===== src/rtl/conv_feeder_pkg.sv =====
// Shared types and sizing helpers for the convolution feeder.
package conv_feeder_pkg;

    typedef enum logic [1:0] {StIdle, StStart, StStream, StDone} state_e;

    // Values for the default 27x27 / pad 2 / 5x5 configuration.
    localparam int unsigned DefaultPadSide    = 31;
    localparam int unsigned DefaultKernelArea = 25;

    function automatic int unsigned padded_side(int unsigned ifm_size, int unsigned pad);
        return ifm_size + 2 * pad;
    endfunction

    function automatic int unsigned kernel_area(int unsigned k);
        return k * k;
    endfunction

    // Bits needed to hold the values 0..max_val inclusive.
    function automatic int unsigned cnt_width(int unsigned max_val);
        return (max_val < 2) ? 1 : $clog2(max_val + 1);
    endfunction

endpackage


===== src/rtl/conv_feeder_addr_gen.sv =====
// Pass/position counters, pad detection and memory address generation for conv_feeder.
module conv_feeder_addr_gen
    import conv_feeder_pkg::*;
#(
    parameter int unsigned IFM_SIZE    = 27,
    parameter int unsigned KERNEL_SIZE = 5,
    parameter int unsigned PAD         = 2,
    parameter int unsigned CI          = 3,
    parameter int unsigned CO          = 8,
    parameter int unsigned ADDR_WIDTH  = 16
) (
    input  logic                  clk,
    input  logic                  rst_n,
    input  logic                  clear_i,
    input  logic                  ifm_adv_i,
    input  logic                  wgt_adv_i,
    output logic                  ifm_left_o,
    output logic                  wgt_left_o,
    output logic                  ifm_pad_o,
    output logic [ADDR_WIDTH-1:0] ifm_addr_o,
    output logic [ADDR_WIDTH-1:0] wgt_addr_o,
    output logic                  pass_end_o,
    output logic                  last_pass_o
);

    localparam int unsigned P    = padded_side(IFM_SIZE, PAD);
    localparam int unsigned KK   = kernel_area(KERNEL_SIZE);
    localparam int unsigned PosW = cnt_width(P);
    localparam int unsigned KW   = cnt_width(KK);
    localparam int unsigned CiW  = cnt_width(CI);
    localparam int unsigned CoW  = cnt_width(CO);

    logic [PosW-1:0] row_q, row_d, col_q, col_d;
    logic [KW-1:0]   k_q, k_d;
    logic [CiW-1:0]  ci_q, ci_d;
    logic [CoW-1:0]  co_q, co_d;
    logic            ifm_last, wgt_last;

    // row_q == P marks the ifm side of the pass as exhausted.
    assign ifm_left_o = row_q < PosW'(P);
    assign wgt_left_o = k_q < KW'(KK);

    assign ifm_last = !ifm_left_o ||
                      (ifm_adv_i && row_q == PosW'(P - 1) && col_q == PosW'(P - 1));
    assign wgt_last = !wgt_left_o || (wgt_adv_i && k_q == KW'(KK - 1));

    assign pass_end_o  = ifm_last && wgt_last && (ifm_adv_i || wgt_adv_i);
    assign last_pass_o = (ci_q == CiW'(CI - 1)) && (co_q == CoW'(CO - 1));

    assign ifm_pad_o = (row_q < PosW'(PAD)) || (row_q >= PosW'(PAD + IFM_SIZE)) ||
                       (col_q < PosW'(PAD)) || (col_q >= PosW'(PAD + IFM_SIZE));

    assign wgt_addr_o = (ADDR_WIDTH'(co_q) * ADDR_WIDTH'(CI) + ADDR_WIDTH'(ci_q)) *
                        ADDR_WIDTH'(KK) + ADDR_WIDTH'(k_q);

    assign ifm_addr_o = ADDR_WIDTH'(ci_q) * ADDR_WIDTH'(IFM_SIZE * IFM_SIZE) +
                        (ADDR_WIDTH'(row_q) - ADDR_WIDTH'(PAD)) * ADDR_WIDTH'(IFM_SIZE) +
                        ADDR_WIDTH'(col_q) - ADDR_WIDTH'(PAD);

    always_comb begin
        row_d = row_q;
        col_d = col_q;
        k_d   = k_q;
        ci_d  = ci_q;
        co_d  = co_q;
        if (clear_i) begin
            row_d = '0;
            col_d = '0;
            k_d   = '0;
            ci_d  = '0;
            co_d  = '0;
        end else if (pass_end_o) begin
            row_d = '0;
            col_d = '0;
            k_d   = '0;
            if (ci_q == CiW'(CI - 1)) begin
                ci_d = '0;
                co_d = (co_q == CoW'(CO - 1)) ? '0 : co_q + CoW'(1);
            end else begin
                ci_d = ci_q + CiW'(1);
            end
        end else begin
            if (ifm_adv_i) begin
                if (col_q == PosW'(P - 1)) begin
                    col_d = '0;
                    row_d = row_q + PosW'(1);
                end else begin
                    col_d = col_q + PosW'(1);
                end
            end
            if (wgt_adv_i) begin
                k_d = k_q + KW'(1);
            end
        end
    end

    always_ff @(posedge clk or negedge rst_n) begin
        if (!rst_n) begin
            row_q <= '0;
            col_q <= '0;
            k_q   <= '0;
            ci_q  <= '0;
            co_q  <= '0;
        end else begin
            row_q <= row_d;
            col_q <= col_d;
            k_q   <= k_d;
            ci_q  <= ci_d;
            co_q  <= co_d;
        end
    end

endmodule


===== src/rtl/conv_feeder.sv =====
// Layer feeder: streams padded ifm words and kernel weights to a convolution consumer on request.
module conv_feeder
    import conv_feeder_pkg::*;
#(
    parameter int unsigned IFM_WIDTH    = 16,
    parameter int unsigned WEIGHT_WIDTH = 16,
    parameter int unsigned IFM_SIZE     = 27,
    parameter int unsigned KERNEL_SIZE  = 5,
    parameter int unsigned PAD          = 2,
    parameter int unsigned CI           = 3,
    parameter int unsigned CO           = 8,
    parameter int unsigned ADDR_WIDTH   = 16
) (
    input  logic                    clk,
    input  logic                    rst_n,
    input  logic                    start_i,
    input  logic                    ifm_read_i,
    input  logic                    wgt_read_i,
    output logic                    start_conv_o,
    output logic                    in_valid_o,
    output logic [IFM_WIDTH-1:0]    ifm_o,
    output logic [WEIGHT_WIDTH-1:0] wgt_o,
    output logic                    ifm_mem_rd_o,
    output logic [ADDR_WIDTH-1:0]   ifm_mem_addr_o,
    input  logic [IFM_WIDTH-1:0]    ifm_mem_data_i,
    output logic                    wgt_mem_rd_o,
    output logic [ADDR_WIDTH-1:0]   wgt_mem_addr_o,
    input  logic [WEIGHT_WIDTH-1:0] wgt_mem_data_i,
    output logic                    busy_o,
    output logic                    done_o,
    output logic                    overrun_o
);

    state_e state_q;
    logic   start_conv_q, busy_q, done_q, overrun_q;
    logic   in_valid_q, ifm_sel_q, wgt_sel_q;
    logic   launch, streaming, ifm_acc, wgt_acc;
    logic   ifm_left, wgt_left, ifm_pad, pass_end, last_pass;
    logic [ADDR_WIDTH-1:0] ifm_addr, wgt_addr;

    assign launch    = (state_q == StIdle) && start_i;
    assign streaming = (state_q == StStream);
    assign ifm_acc   = streaming && ifm_read_i && ifm_left;
    assign wgt_acc   = streaming && wgt_read_i && wgt_left;

    // Pad positions consume a slot but never touch memory.
    assign ifm_mem_rd_o   = ifm_acc && !ifm_pad;
    assign ifm_mem_addr_o = ifm_mem_rd_o ? ifm_addr : '0;
    assign wgt_mem_rd_o   = wgt_acc;
    assign wgt_mem_addr_o = wgt_acc ? wgt_addr : '0;

    conv_feeder_addr_gen #(
        .IFM_SIZE    (IFM_SIZE),
        .KERNEL_SIZE (KERNEL_SIZE),
        .PAD         (PAD),
        .CI          (CI),
        .CO          (CO),
        .ADDR_WIDTH  (ADDR_WIDTH)
    ) u_addr_gen (
        .clk         (clk),
        .rst_n       (rst_n),
        .clear_i     (launch),
        .ifm_adv_i   (ifm_acc),
        .wgt_adv_i   (wgt_acc),
        .ifm_left_o  (ifm_left),
        .wgt_left_o  (wgt_left),
        .ifm_pad_o   (ifm_pad),
        .ifm_addr_o  (ifm_addr),
        .wgt_addr_o  (wgt_addr),
        .pass_end_o  (pass_end),
        .last_pass_o (last_pass)
    );

    always_ff @(posedge clk or negedge rst_n) begin
        if (!rst_n) begin
            state_q      <= StIdle;
            start_conv_q <= 1'b0;
            busy_q       <= 1'b0;
            done_q       <= 1'b0;
        end else begin
            case (state_q)
                StIdle: begin
                    if (start_i) begin
                        state_q      <= StStart;
                        start_conv_q <= 1'b1;
                        busy_q       <= 1'b1;
                    end
                end
                StStart: begin
                    state_q      <= StStream;
                    start_conv_q <= 1'b0;
                end
                StStream: begin
                    if (pass_end && last_pass) begin
                        state_q <= StDone;
                        done_q  <= 1'b1;
                    end
                end
                StDone: begin
                    state_q <= StIdle;
                    done_q  <= 1'b0;
                    busy_q  <= 1'b0;
                end
                default: state_q <= StIdle;
            endcase
        end
    end

    always_ff @(posedge clk or negedge rst_n) begin
        if (!rst_n) begin
            in_valid_q <= 1'b0;
            ifm_sel_q  <= 1'b0;
            wgt_sel_q  <= 1'b0;
            overrun_q  <= 1'b0;
        end else begin
            in_valid_q <= ifm_acc || wgt_acc;
            ifm_sel_q  <= ifm_mem_rd_o;
            wgt_sel_q  <= wgt_acc;
            if (launch) begin
                overrun_q <= 1'b0;
            end else if ((ifm_read_i && !ifm_acc) || (wgt_read_i && !wgt_acc)) begin
                overrun_q <= 1'b1;
            end
        end
    end

    assign start_conv_o = start_conv_q;
    assign busy_o       = busy_q;
    assign done_o       = done_q;
    assign overrun_o    = overrun_q;
    assign in_valid_o   = in_valid_q;
    assign ifm_o        = ifm_sel_q ? ifm_mem_data_i : '0;
    assign wgt_o        = wgt_sel_q ? wgt_mem_data_i : '0;

endmodule


===== config.mk =====
export PLATFORM = ihp-sg13g2
export DESIGN_NAME = conv_feeder
export DESIGN_NICKNAME = d
export VERILOG_FILES = /design/src/rtl/conv_feeder_pkg.sv /design/src/rtl/conv_feeder_addr_gen.sv /design/src/rtl/conv_feeder.sv
export SDC_FILE = /design/constraint.sdc
export NUM_CORES = 1
export LEC_CHECK = 0
export ABC_AREA = 1
export BUFFER_PORTS_ARGS = -buffer_cell sg13g2_buf_2
export CORE_ASPECT_RATIO = 1.5
export CORE_MARGIN = 24
export CORE_UTILIZATION = 55
export CTS_BUF_LIST = sg13g2_buf_4 sg13g2_buf_8
export DETAILED_ROUTE_END_ITERATION = 8
export PLACE_DENSITY = 0.85
export SYNTH_ARGS = -nofsm -noshare
export SYNTH_HDL_FRONTEND = slang
export SYNTH_SLANG_ARGS = --single-unit

===== constraint.sdc =====
create_clock -name clk -period 4.85 [get_ports clk]
set_clock_uncertainty 0.15 [all_clocks]
set_input_delay 0.7275 -clock clk [delete_from_list [all_inputs] [get_ports clk]]
set_output_delay 0.7275 -clock clk [all_outputs]
set_load 0.05 [all_outputs]

# ---- Word-level counts from Yosys, hierarchy flattened
# Index checks and enable logic that the tools add are counted.
dict set report word_totals {
  register_bits 30
}
dict set report classes {
  muxes 32
  mul 4
  n_reduce_logical 43
  n_eq_ne 10
  magnitude_cmp 6
  add_sub_neg 11
}
# op n
set op_table {}
lappend op_table {{$mux 16} 4}
lappend op_table {{$mux 5} 11}
lappend op_table {{$add 16x5->16} 2}
lappend op_table {{$mul 16x5->16 const B} 2}
lappend op_table {{$add 12x16->16} 1}
lappend op_table {{$mux 4} 4}
lappend op_table {{$sub 16x2->16 const B} 1}
lappend op_table {{$add 5x1->5 const B} 3}
lappend op_table {{$eq 5x5->1 const B} 3}
lappend op_table {{$logic_and 1x1->1} 15}
lappend op_table {{$mul 2x10->12 const B} 1}
lappend op_table {{$reduce_and 2->1} 6}
lappend op_table {{$reduce_bool 2->1} 6}
lappend op_table {{$ge 5x5->1 const B} 2}
lappend op_table {{$lt 5x2->1 const B} 2}
lappend op_table {{$lt 5x5->1 const B} 2}
lappend op_table {{$mux 2} 5}
lappend op_table {{$reduce_bool 3->1} 3}
lappend op_table {{$pmux 2 s4} 1}
lappend op_table {{$add 6x2->7} 1}
lappend op_table {{$logic_or 1x1->1} 7}
lappend op_table {{$eq 2x2->1 const B} 3}
lappend op_table {{$mul 4x2->6 const B} 1}
lappend op_table {{$pmux 1 s2} 3}
lappend op_table {{10 further kinds} 17}

# ---- Depth between registers and ports, before layout
# Gate-level depths: netlist of the first run.
dict set report logic_depth {
  word_depth 11
  mapped_depth 29
  mapped_depth_nobuf 28
}

# ---- By module
# Synthesis of the first run repeated with hierarchy kept, for this count alone.
dict set report hier_totals {
  hier_cells 704
  area_unflattened_um2 7502.4
}
# mod seq_area_each_um2 area_per_inst_um2 instances cells_per_inst
set modules_own_cells {}
lappend modules_own_cells {conv_feeder_addr_gen 1028.8 6076.4 1 566}
lappend modules_own_cells {conv_feeder 440.9 1426.0 1 138}

# ---- Worst setup path after synthesis of the first run
# No wires, ideal clock.
dict set report synth_timing {
  path_kind {reg2out}
  start {register u_addr_gen.row_q[2]}
  end {output ifm_mem_addr_o[10]}
  path_slack_ps 1594
  path_buffers 1
  arrival_time_ps 2379
  path_stages_with_launch 28
  cell_sequence {dfrbpq_1 buf_16 inv_8 nand2_2 nor2_2 inv_1 nor2_2 inv_4 nor2_2 nor2_1 inv_2 nand2_2 xnor2_1 nand2b_1 o21ai_1 xor2_1 o21ai_1 nand2b_1 nor2_1 a21oi_2 nand2_1 inv_1 nand2_2 nand2_2 nand2_2 nand2_2 xnor2_1 nor2_1}
}
dict set report synth_via {
  elab_chain_cells 7
}
# element line_no
set synth_rtl {}
lappend synth_rtl {{start: declaration} conv_feeder_addr_gen.sv:33} ;# logic [PosW-1:0] row_q, row_d, col_q, col_d;
lappend synth_rtl {{start signal: assignment} conv_feeder_addr_gen.sv:105} ;# row_q <= row_d;
lappend synth_rtl {{branches (longest 6 deep; another with $mul 16x5->16)} -}
lappend synth_rtl {{$mux 16 (*)} conv_feeder.sv:48} ;# assign ifm_mem_addr_o = ifm_mem_rd_o ? ifm_addr : '0;
lappend synth_rtl {{end: declaration} conv_feeder.sv:24} ;# output logic [ADDR_WIDTH-1:0] ifm_mem_addr_o,
# Mark *: on every way between the ends.

# ---- Final worst setup path of the first run
dict set report layout_timing {
  start {register u_addr_gen.row_q[2]}
  end {output ifm_mem_addr_o[11]}
}
# Same word-level chain as after synthesis.

==> results of run 1 <==
[synthesized netlist by cell type]
library cell / number
tielo: 1
a21oi_2: 2
buf_2: 2
nor2b_1: 23
a221oi_1: 2
nand2b_1: 17
nor3_1: 19
xnor2_1: 49
a21oi_1: 27
inv_2: 3
or2_1: 1
buf_16: 2
and2_1: 6
xor2_1: 23
nand3_1: 35
nand2_2: 25
and3_1: 2
nor2_1: 62
inv_8: 3
nand2_1: 120
inv_1: 100
nor2_2: 5
nor4_1: 1
nand4_1: 3
a21o_1: 6
o21ai_1: 41
nor2b_2: 1
nand3b_1: 4
inv_4: 1
buf_1: 22
buf_4: 2
dfrbpq_1: 30
buf_8: 1
a22oi_1: 1
[cells by family (layout without fill, tap and decap cells)]
| group | Yosys count | count (layout) | share of synthesized area [%] |
|---|---|---|---|
| AND/OR/NAND/NOR | 324 | 324 | 38.9 |
| buffers and inverters | 136 | 230 | 13.7 |
| other | 1 | 9 | 0.105 |
| XOR/XNOR | 72 | 72 | 15.1 |
| flip-flops | 30 | 30 | 21.2 |
| AO/OA/AOI/OAI | 79 | 79 | 11.0 |
[final cells by class]
class	instances	share of cell area (%)
Multi-Input combinational cell	475	57.7
Sequential cell	30	18.8
Timing Repair Buffer	112	12.7
Inverter	107	8.09
Clock buffer	9	1.67
Tie cell	9	0.837
Clock inverter	2	0.140
[stage by stage]
stage | util (%) | hold slack [ps] | power (mW) | instance area (um^2) | setup WS [ps]
2_1_floorplan | - | 150 | 0.953 | 6990 | 1590
3_3_place_gp | 63.5 | 133 | 1.08 | 7660 | 1440
3_5_place_dp | 63.5 | 134 | 1.09 | 7660 | 1360
4_1_cts | 64.7 | 145 | 1.22 | 7800 | 1120
5_1_grt | 64.7 | 166 | 1.30 | 7800 | 792
6_report | 64.7 | 141 | 1.22 | 7800 | 1100
[worst min-delay path, cell delays in order (launching register included)]
cell      delay (ps)
dfrbpq_1         180
inv_1             30
a21oi_1           50
[power breakdown]
group	total [mW]	internal (mW)	switching (mW)
combinational	0.655	0.233	0.422
clock	0.128	0.0689	0.0592
sequential	0.439	0.406	0.0325
total	1.22	0.708	0.514
[state kept, by name, summed over array words and instances (netlist names)]
name              count
busy_o                1
done_o                1
ifm_sel_q             1
in_valid_o            1
overrun_o             1
start_conv_o          1
state_q               2
u_addr_gen.ci_q       2
u_addr_gen.co_q       4
u_addr_gen.col_q      5
u_addr_gen.k_q        5
u_addr_gen.row_q      5
wgt_sel_q             1
[routing by layer]
metal	global-route usage (%)	vias up	wire length, um
Metal3	8.95	116	4910
Metal1	-	2188	-
Metal2	24.6	1853	9510
Metal5	0	-	0
Metal4	0.362	0	745
[final timing paths]
kind / from / to / slack [ps] / cells after the start
max: u_addr_gen.row_q[2] / ifm_mem_addr_o[11] / 1100 / 27
min: start_conv_o / start_conv_o / 140 / 2
max reg2reg: u_addr_gen.row_q[2] / u_addr_gen.col_q[1] / 2640 / 16
min reg2reg: start_conv_o / start_conv_o / 140 / 2
max in group asynchronous: rst_n / u_addr_gen.k_q[3] / 3450 / 3
min in group asynchronous: rst_n / u_addr_gen.col_q[0] / 560 / 1
==> run_results.csv, run 1 <==
group,metric,value,unit
sta,setup_viol,0,
place,dp.cells,733,
cts,cts_buffers,9,
cts,clk_pin_slew,40,ps
floorplan,n_tap_cell,0,
critical_path,path_buf_inv,6,
cts,cts_setup_buffers,0,
sta,tightest_slew,250,ps
sta,max_slew_margin,90.0,%
cts,cts.sinks,30,
final_layout,multiInputGateArea,4500,um^2
yosys,ys_seq_area_share,21.2,%
global_routing,grt_max_degree,9,
yosys,ys_types,34,
yosys,synthCells,642,
final_layout,area_growth_syn_to_layout,12.5,%
critical_path,worst_setup_path_end_kind,"primary output",
critical_path,cp-start-kind,"register",
final_layout,num_antenna_cells,0,
yosys,synth_area_leaders,"dfrbpq_1 (21%), nand2_1 (13%), xnor2_1 (10%)",
route,drt_iter0_markers,200,
final_layout,seq_area,1470,um^2
yosys,syn_area_per_cell,10.8,um^2
yosys,synth_seq_cells,30,
final_layout,stdcell_count,744,
cts,cts_buffer_depth,2,
sta,fmax,0.267,GHz
global_routing,grtUsageTotal,7.95,%
power,vdd_ir_drop_max,3.98,mV
sta,final_hold_viol_count,0,
place,dp.final_hpwl,13300,um
critical_path,critical_path.slowest_cell,"dfrbpq_1",
route,routed_wl,15200,um
cts,htreeDepth,3,
run_status,status,"finished, final reports clean",
critical_path,worstPathArrival,2870,ps
route,postRouteAntennaNets,0,
floorplan,die_h,186,um
critical_path,cp_top_family,"simple AND/OR/NAND/NOR gates",
global_routing,grt_pass1_wl,23600,um
critical_path,worstPathMaxFanout,8,
critical_path,crit_path_frequent_cell,"nand2_2",
route,vias,4157,
cts,cts.repair.resized,0,
yosys,ys_warn_count,1,
floorplan,coreArea,12100,um^2
final_layout,final_cell_mix,"nand2_1 (120), inv_1 (102), buf_2 (98)",
critical_path,worstSetupPathType,"reg -> out",
global_routing,grt-ovfl-total,0,
power,powerDensity,157,nW/um^2
floorplan,die-area,25900,um^2
critical_path,max_stage_delay,300,ps
sta,layout_min_cycle_time,3750,ps
final_layout,nFillCells,682,
sta,maxSlewViolCount,0,
sta,drv_fanout,0,
floorplan,io_pins,108,
global_routing,antenna_found_initial,0,
floorplan,num_rows,35,
final_layout,final_common_cell,"nand2_1",
yosys,yosysTopAreaCell,"dfrbpq_1",
critical_path,required,3970,ps
cts,clock_latency,220,ps
yosys,netlist_area,6930,um^2
global_routing,first_global_vias,3768,
place,place_congestion,0.519,
route,wl_per_cell,20.4,um
cts,cts_hold_buf,0,
power,leakage,303,nW
route,remaining_drc_errors,0,
sta,grt_setup_unrepaired,"false",
final_layout,nets,781,
final_layout,drive_above_1_share,19.8,%
sta,timing.final.crit_share,77.2,%
yosys,synth_top_area_share,21.2,%
hold_path,min_path_type,"reg -> reg",
run,cap_viol_max_count,0,
route,first_pass_iters,4,
route,drt-vias-per-instance,5.59,
cts,cts_tree,"built",
sta,setup_tns,0,ps
floorplan,initial_utilization,57.5,%
floorplan,dieWidth,140,um
cts,cts_root_buf,"buf_4",
place,port_buffers,98,
No activity file was read; power rests on OpenSTA's default activity.
==> inputs of run 2 (changes only) <==
- clock period: 4.85 -> 3.8 ns (I/O delays scaled with it)
==> run 2 against run 1 <==
Combinational power is 32% higher. Setup slack lost 810 ps. Final cell count up 1.1%. Clock power increased by 28%. Non-clock buffer count rose by 8. Largest power group unchanged.
==> run_results.csv, run 2 (synthesized netlist as in run 1, its figures left out) <==
group,metric,value,unit
final_layout,reg.largest.list,"u_addr_gen.col_q x5, u_addr_gen.k_q x5, u_addr_gen.row_q x5",
floorplan,coreArea,12100,um^2
critical_path,required,3080,ps
final_layout,final_common_cell,"nand2_1",
run_status,status,"finished, final reports clean",
floorplan,die-area,25900,um^2
route,wl_metal2,9610,um
cts,cts_tree,"built",
sta,final_hold_viol_count,0,
global_routing,first_global_vias,3821,
floorplan,dieWidth,140,um
global_routing,grt_max_degree,9,
critical_path,worst_setup_path_end_kind,"primary output",
global_routing,grt_pass1_wl,23800,um
cts,cts_buffer_depth,2,
sta,fmax,0.285,GHz
sta,drv_fanout,0,
power,leakage,292,nW
global_routing,antenna_found_initial,0,
power,powerDensity,202,nW/um^2
place,place_congestion,0.519,
hold_path,min_path_type,"reg -> reg",
final_layout,num_antenna_cells,0,
critical_path,cp-start-kind,"register",
place,dp.final_hpwl,13300,um
floorplan,initial_utilization,57.5,%
route,top_layer_used,"Metal4",
place,port_buffers,98,
critical_path,worstPathArrival,2790,ps
route,postRouteAntennaNets,0,
sta,maxSlewViolCount,0,
floorplan,die_h,186,um
cts,cts_buffers,9,
route,wl_metal3,5010,um
sta,timing.final.crit_share,92.4,%
route,vias,4171,
sta,layout_min_cycle_time,3510,ps
cts,clk_pin_slew,40,ps
critical_path,worstPathMaxFanout,5,
cts,cts_root_buf,"buf_4",
power,total_power,1.59,mW
cts,clock_latency,220,ps
final_layout,utilization,65.4,%
final_layout,area_growth_syn_to_layout,13.7,%
floorplan,n_tap_cell,0,
final_layout,final_cell_mix,"nand2_1 (119), inv_1 (102), buf_2 (99)",
route,drt_iter0_markers,260,
run,cap_viol_max_count,0,
route,dr_wl_metal4,832,um
global_routing,grtUsageTotal,8.08,%
power,vdd_ir_drop_max,7.86,mV
sta,max_slew_margin,91.0,%
route,remaining_drc_errors,0,
global_routing,grt-ovfl-total,0,
floorplan,num_rows,35,
final_layout,nets,789,
route,wl_per_cell,20.5,um
sta,setup_viol,0,
final_layout,drive_above_1_share,20.7,%
route,first_pass_iters,4,
route,routed_wl,15500,um
cts,cts.sinks,30,
cts,htreeDepth,3,
sta,tightest_slew,226,ps
floorplan,io_pins,108,
critical_path,worstSetupPathType,"reg -> out",
critical_path,ff2ff_setup_slack,1610,ps
route,drt-vias-per-instance,5.55,
run 2: changes by cell type in the layout (fill, tap and decap cells not counted), sizes merged:
cell  delta
buf      +8
run 2: final timing paths:
kind | start | end | cells after the start
hold reg to reg | start_conv_o | start_conv_o | 2
max in group asynchronous | rst_n | u_addr_gen.k_q[3] | 3
setup / recovery | u_addr_gen.co_q[1] | wgt_mem_addr_o[9] | 26
setup reg to reg | u_addr_gen.row_q[3] | u_addr_gen.col_q[1] | 16
hold / removal | start_conv_o | start_conv_o | 2
min in group asynchronous | rst_n | u_addr_gen.col_q[0] | 1
run 2: layout make-up:
cell class                      instances  area, um^2
Tie cell                                9        65.3
Inverter                              107         631
Sequential cell                        30        1480
Clock inverter                          2        10.9
Clock buffer                            9         131
Timing Repair Buffer                  120        1060
Fill cell                             709        4180
Multi-Input combinational cell        475        4510
run 2: worst max-delay path: stages, from the launching register on:
cell and delay, ps:
dfrbpq_2 220, xor2_1 170, buf_1 110, nand2_2 50, nand2_1 60, xor2_1 140
nand2_1 80, nand2_2 60, inv_2 40, nand2b_1 60, nand2_2 90, xor2_1 130
xnor2_1 140, xnor2_1 130, nand2_1 60, a21oi_1 110, o21ai_1 140, nand2_1 100
nand2_1 70, nand2_2 50, nand2_1 60, nand2_2 60, nand2_2 50, nand2_1 70
nand2_1 50, nor2b_1 110, buf_4 140
run 2: what timing repair did:
| action | CTS | global route |
|---|---|---|
| hold buffers | 0 | 0 |
| setup buffers | 0 | 8 |
| resized for setup | 0 | 8 |
| setup endpoints to repair | 0 | 5 |
run 2: power breakdown:
group          switching [mW]  internal [mW]
clock network          0.0762         0.0879
logic                   0.552          0.313
registers              0.0407          0.520
total                   0.669          0.921
run 2: through the flow:
stage / hold WS [ps] / instance area (um^2) / cells / TNS (ps) / worst slack [ps]
6_report: 147 / 7890 / 752 / 0 / 290
5_1_grt: 169 / 7890 / 752 / -61.6 / -35.8
4_1_cts: 151 / 7800 / 744 / 0 / 205
3_5_place_dp: 140 / 7660 / 733 / 0 / 456
3_3_place_gp: 133 / 7660 / 733 / 0 / 543
2_1_floorplan: 150 / 6990 / 650 / 0 / 701
run 2: layer usage:
layer / up-vias / GRT usage [%]
Metal5: - / 0
Metal4: 0 / 0.253
Metal3: 129 / 9.00
Metal2: 1842 / 25.2
Metal1: 2200 / -
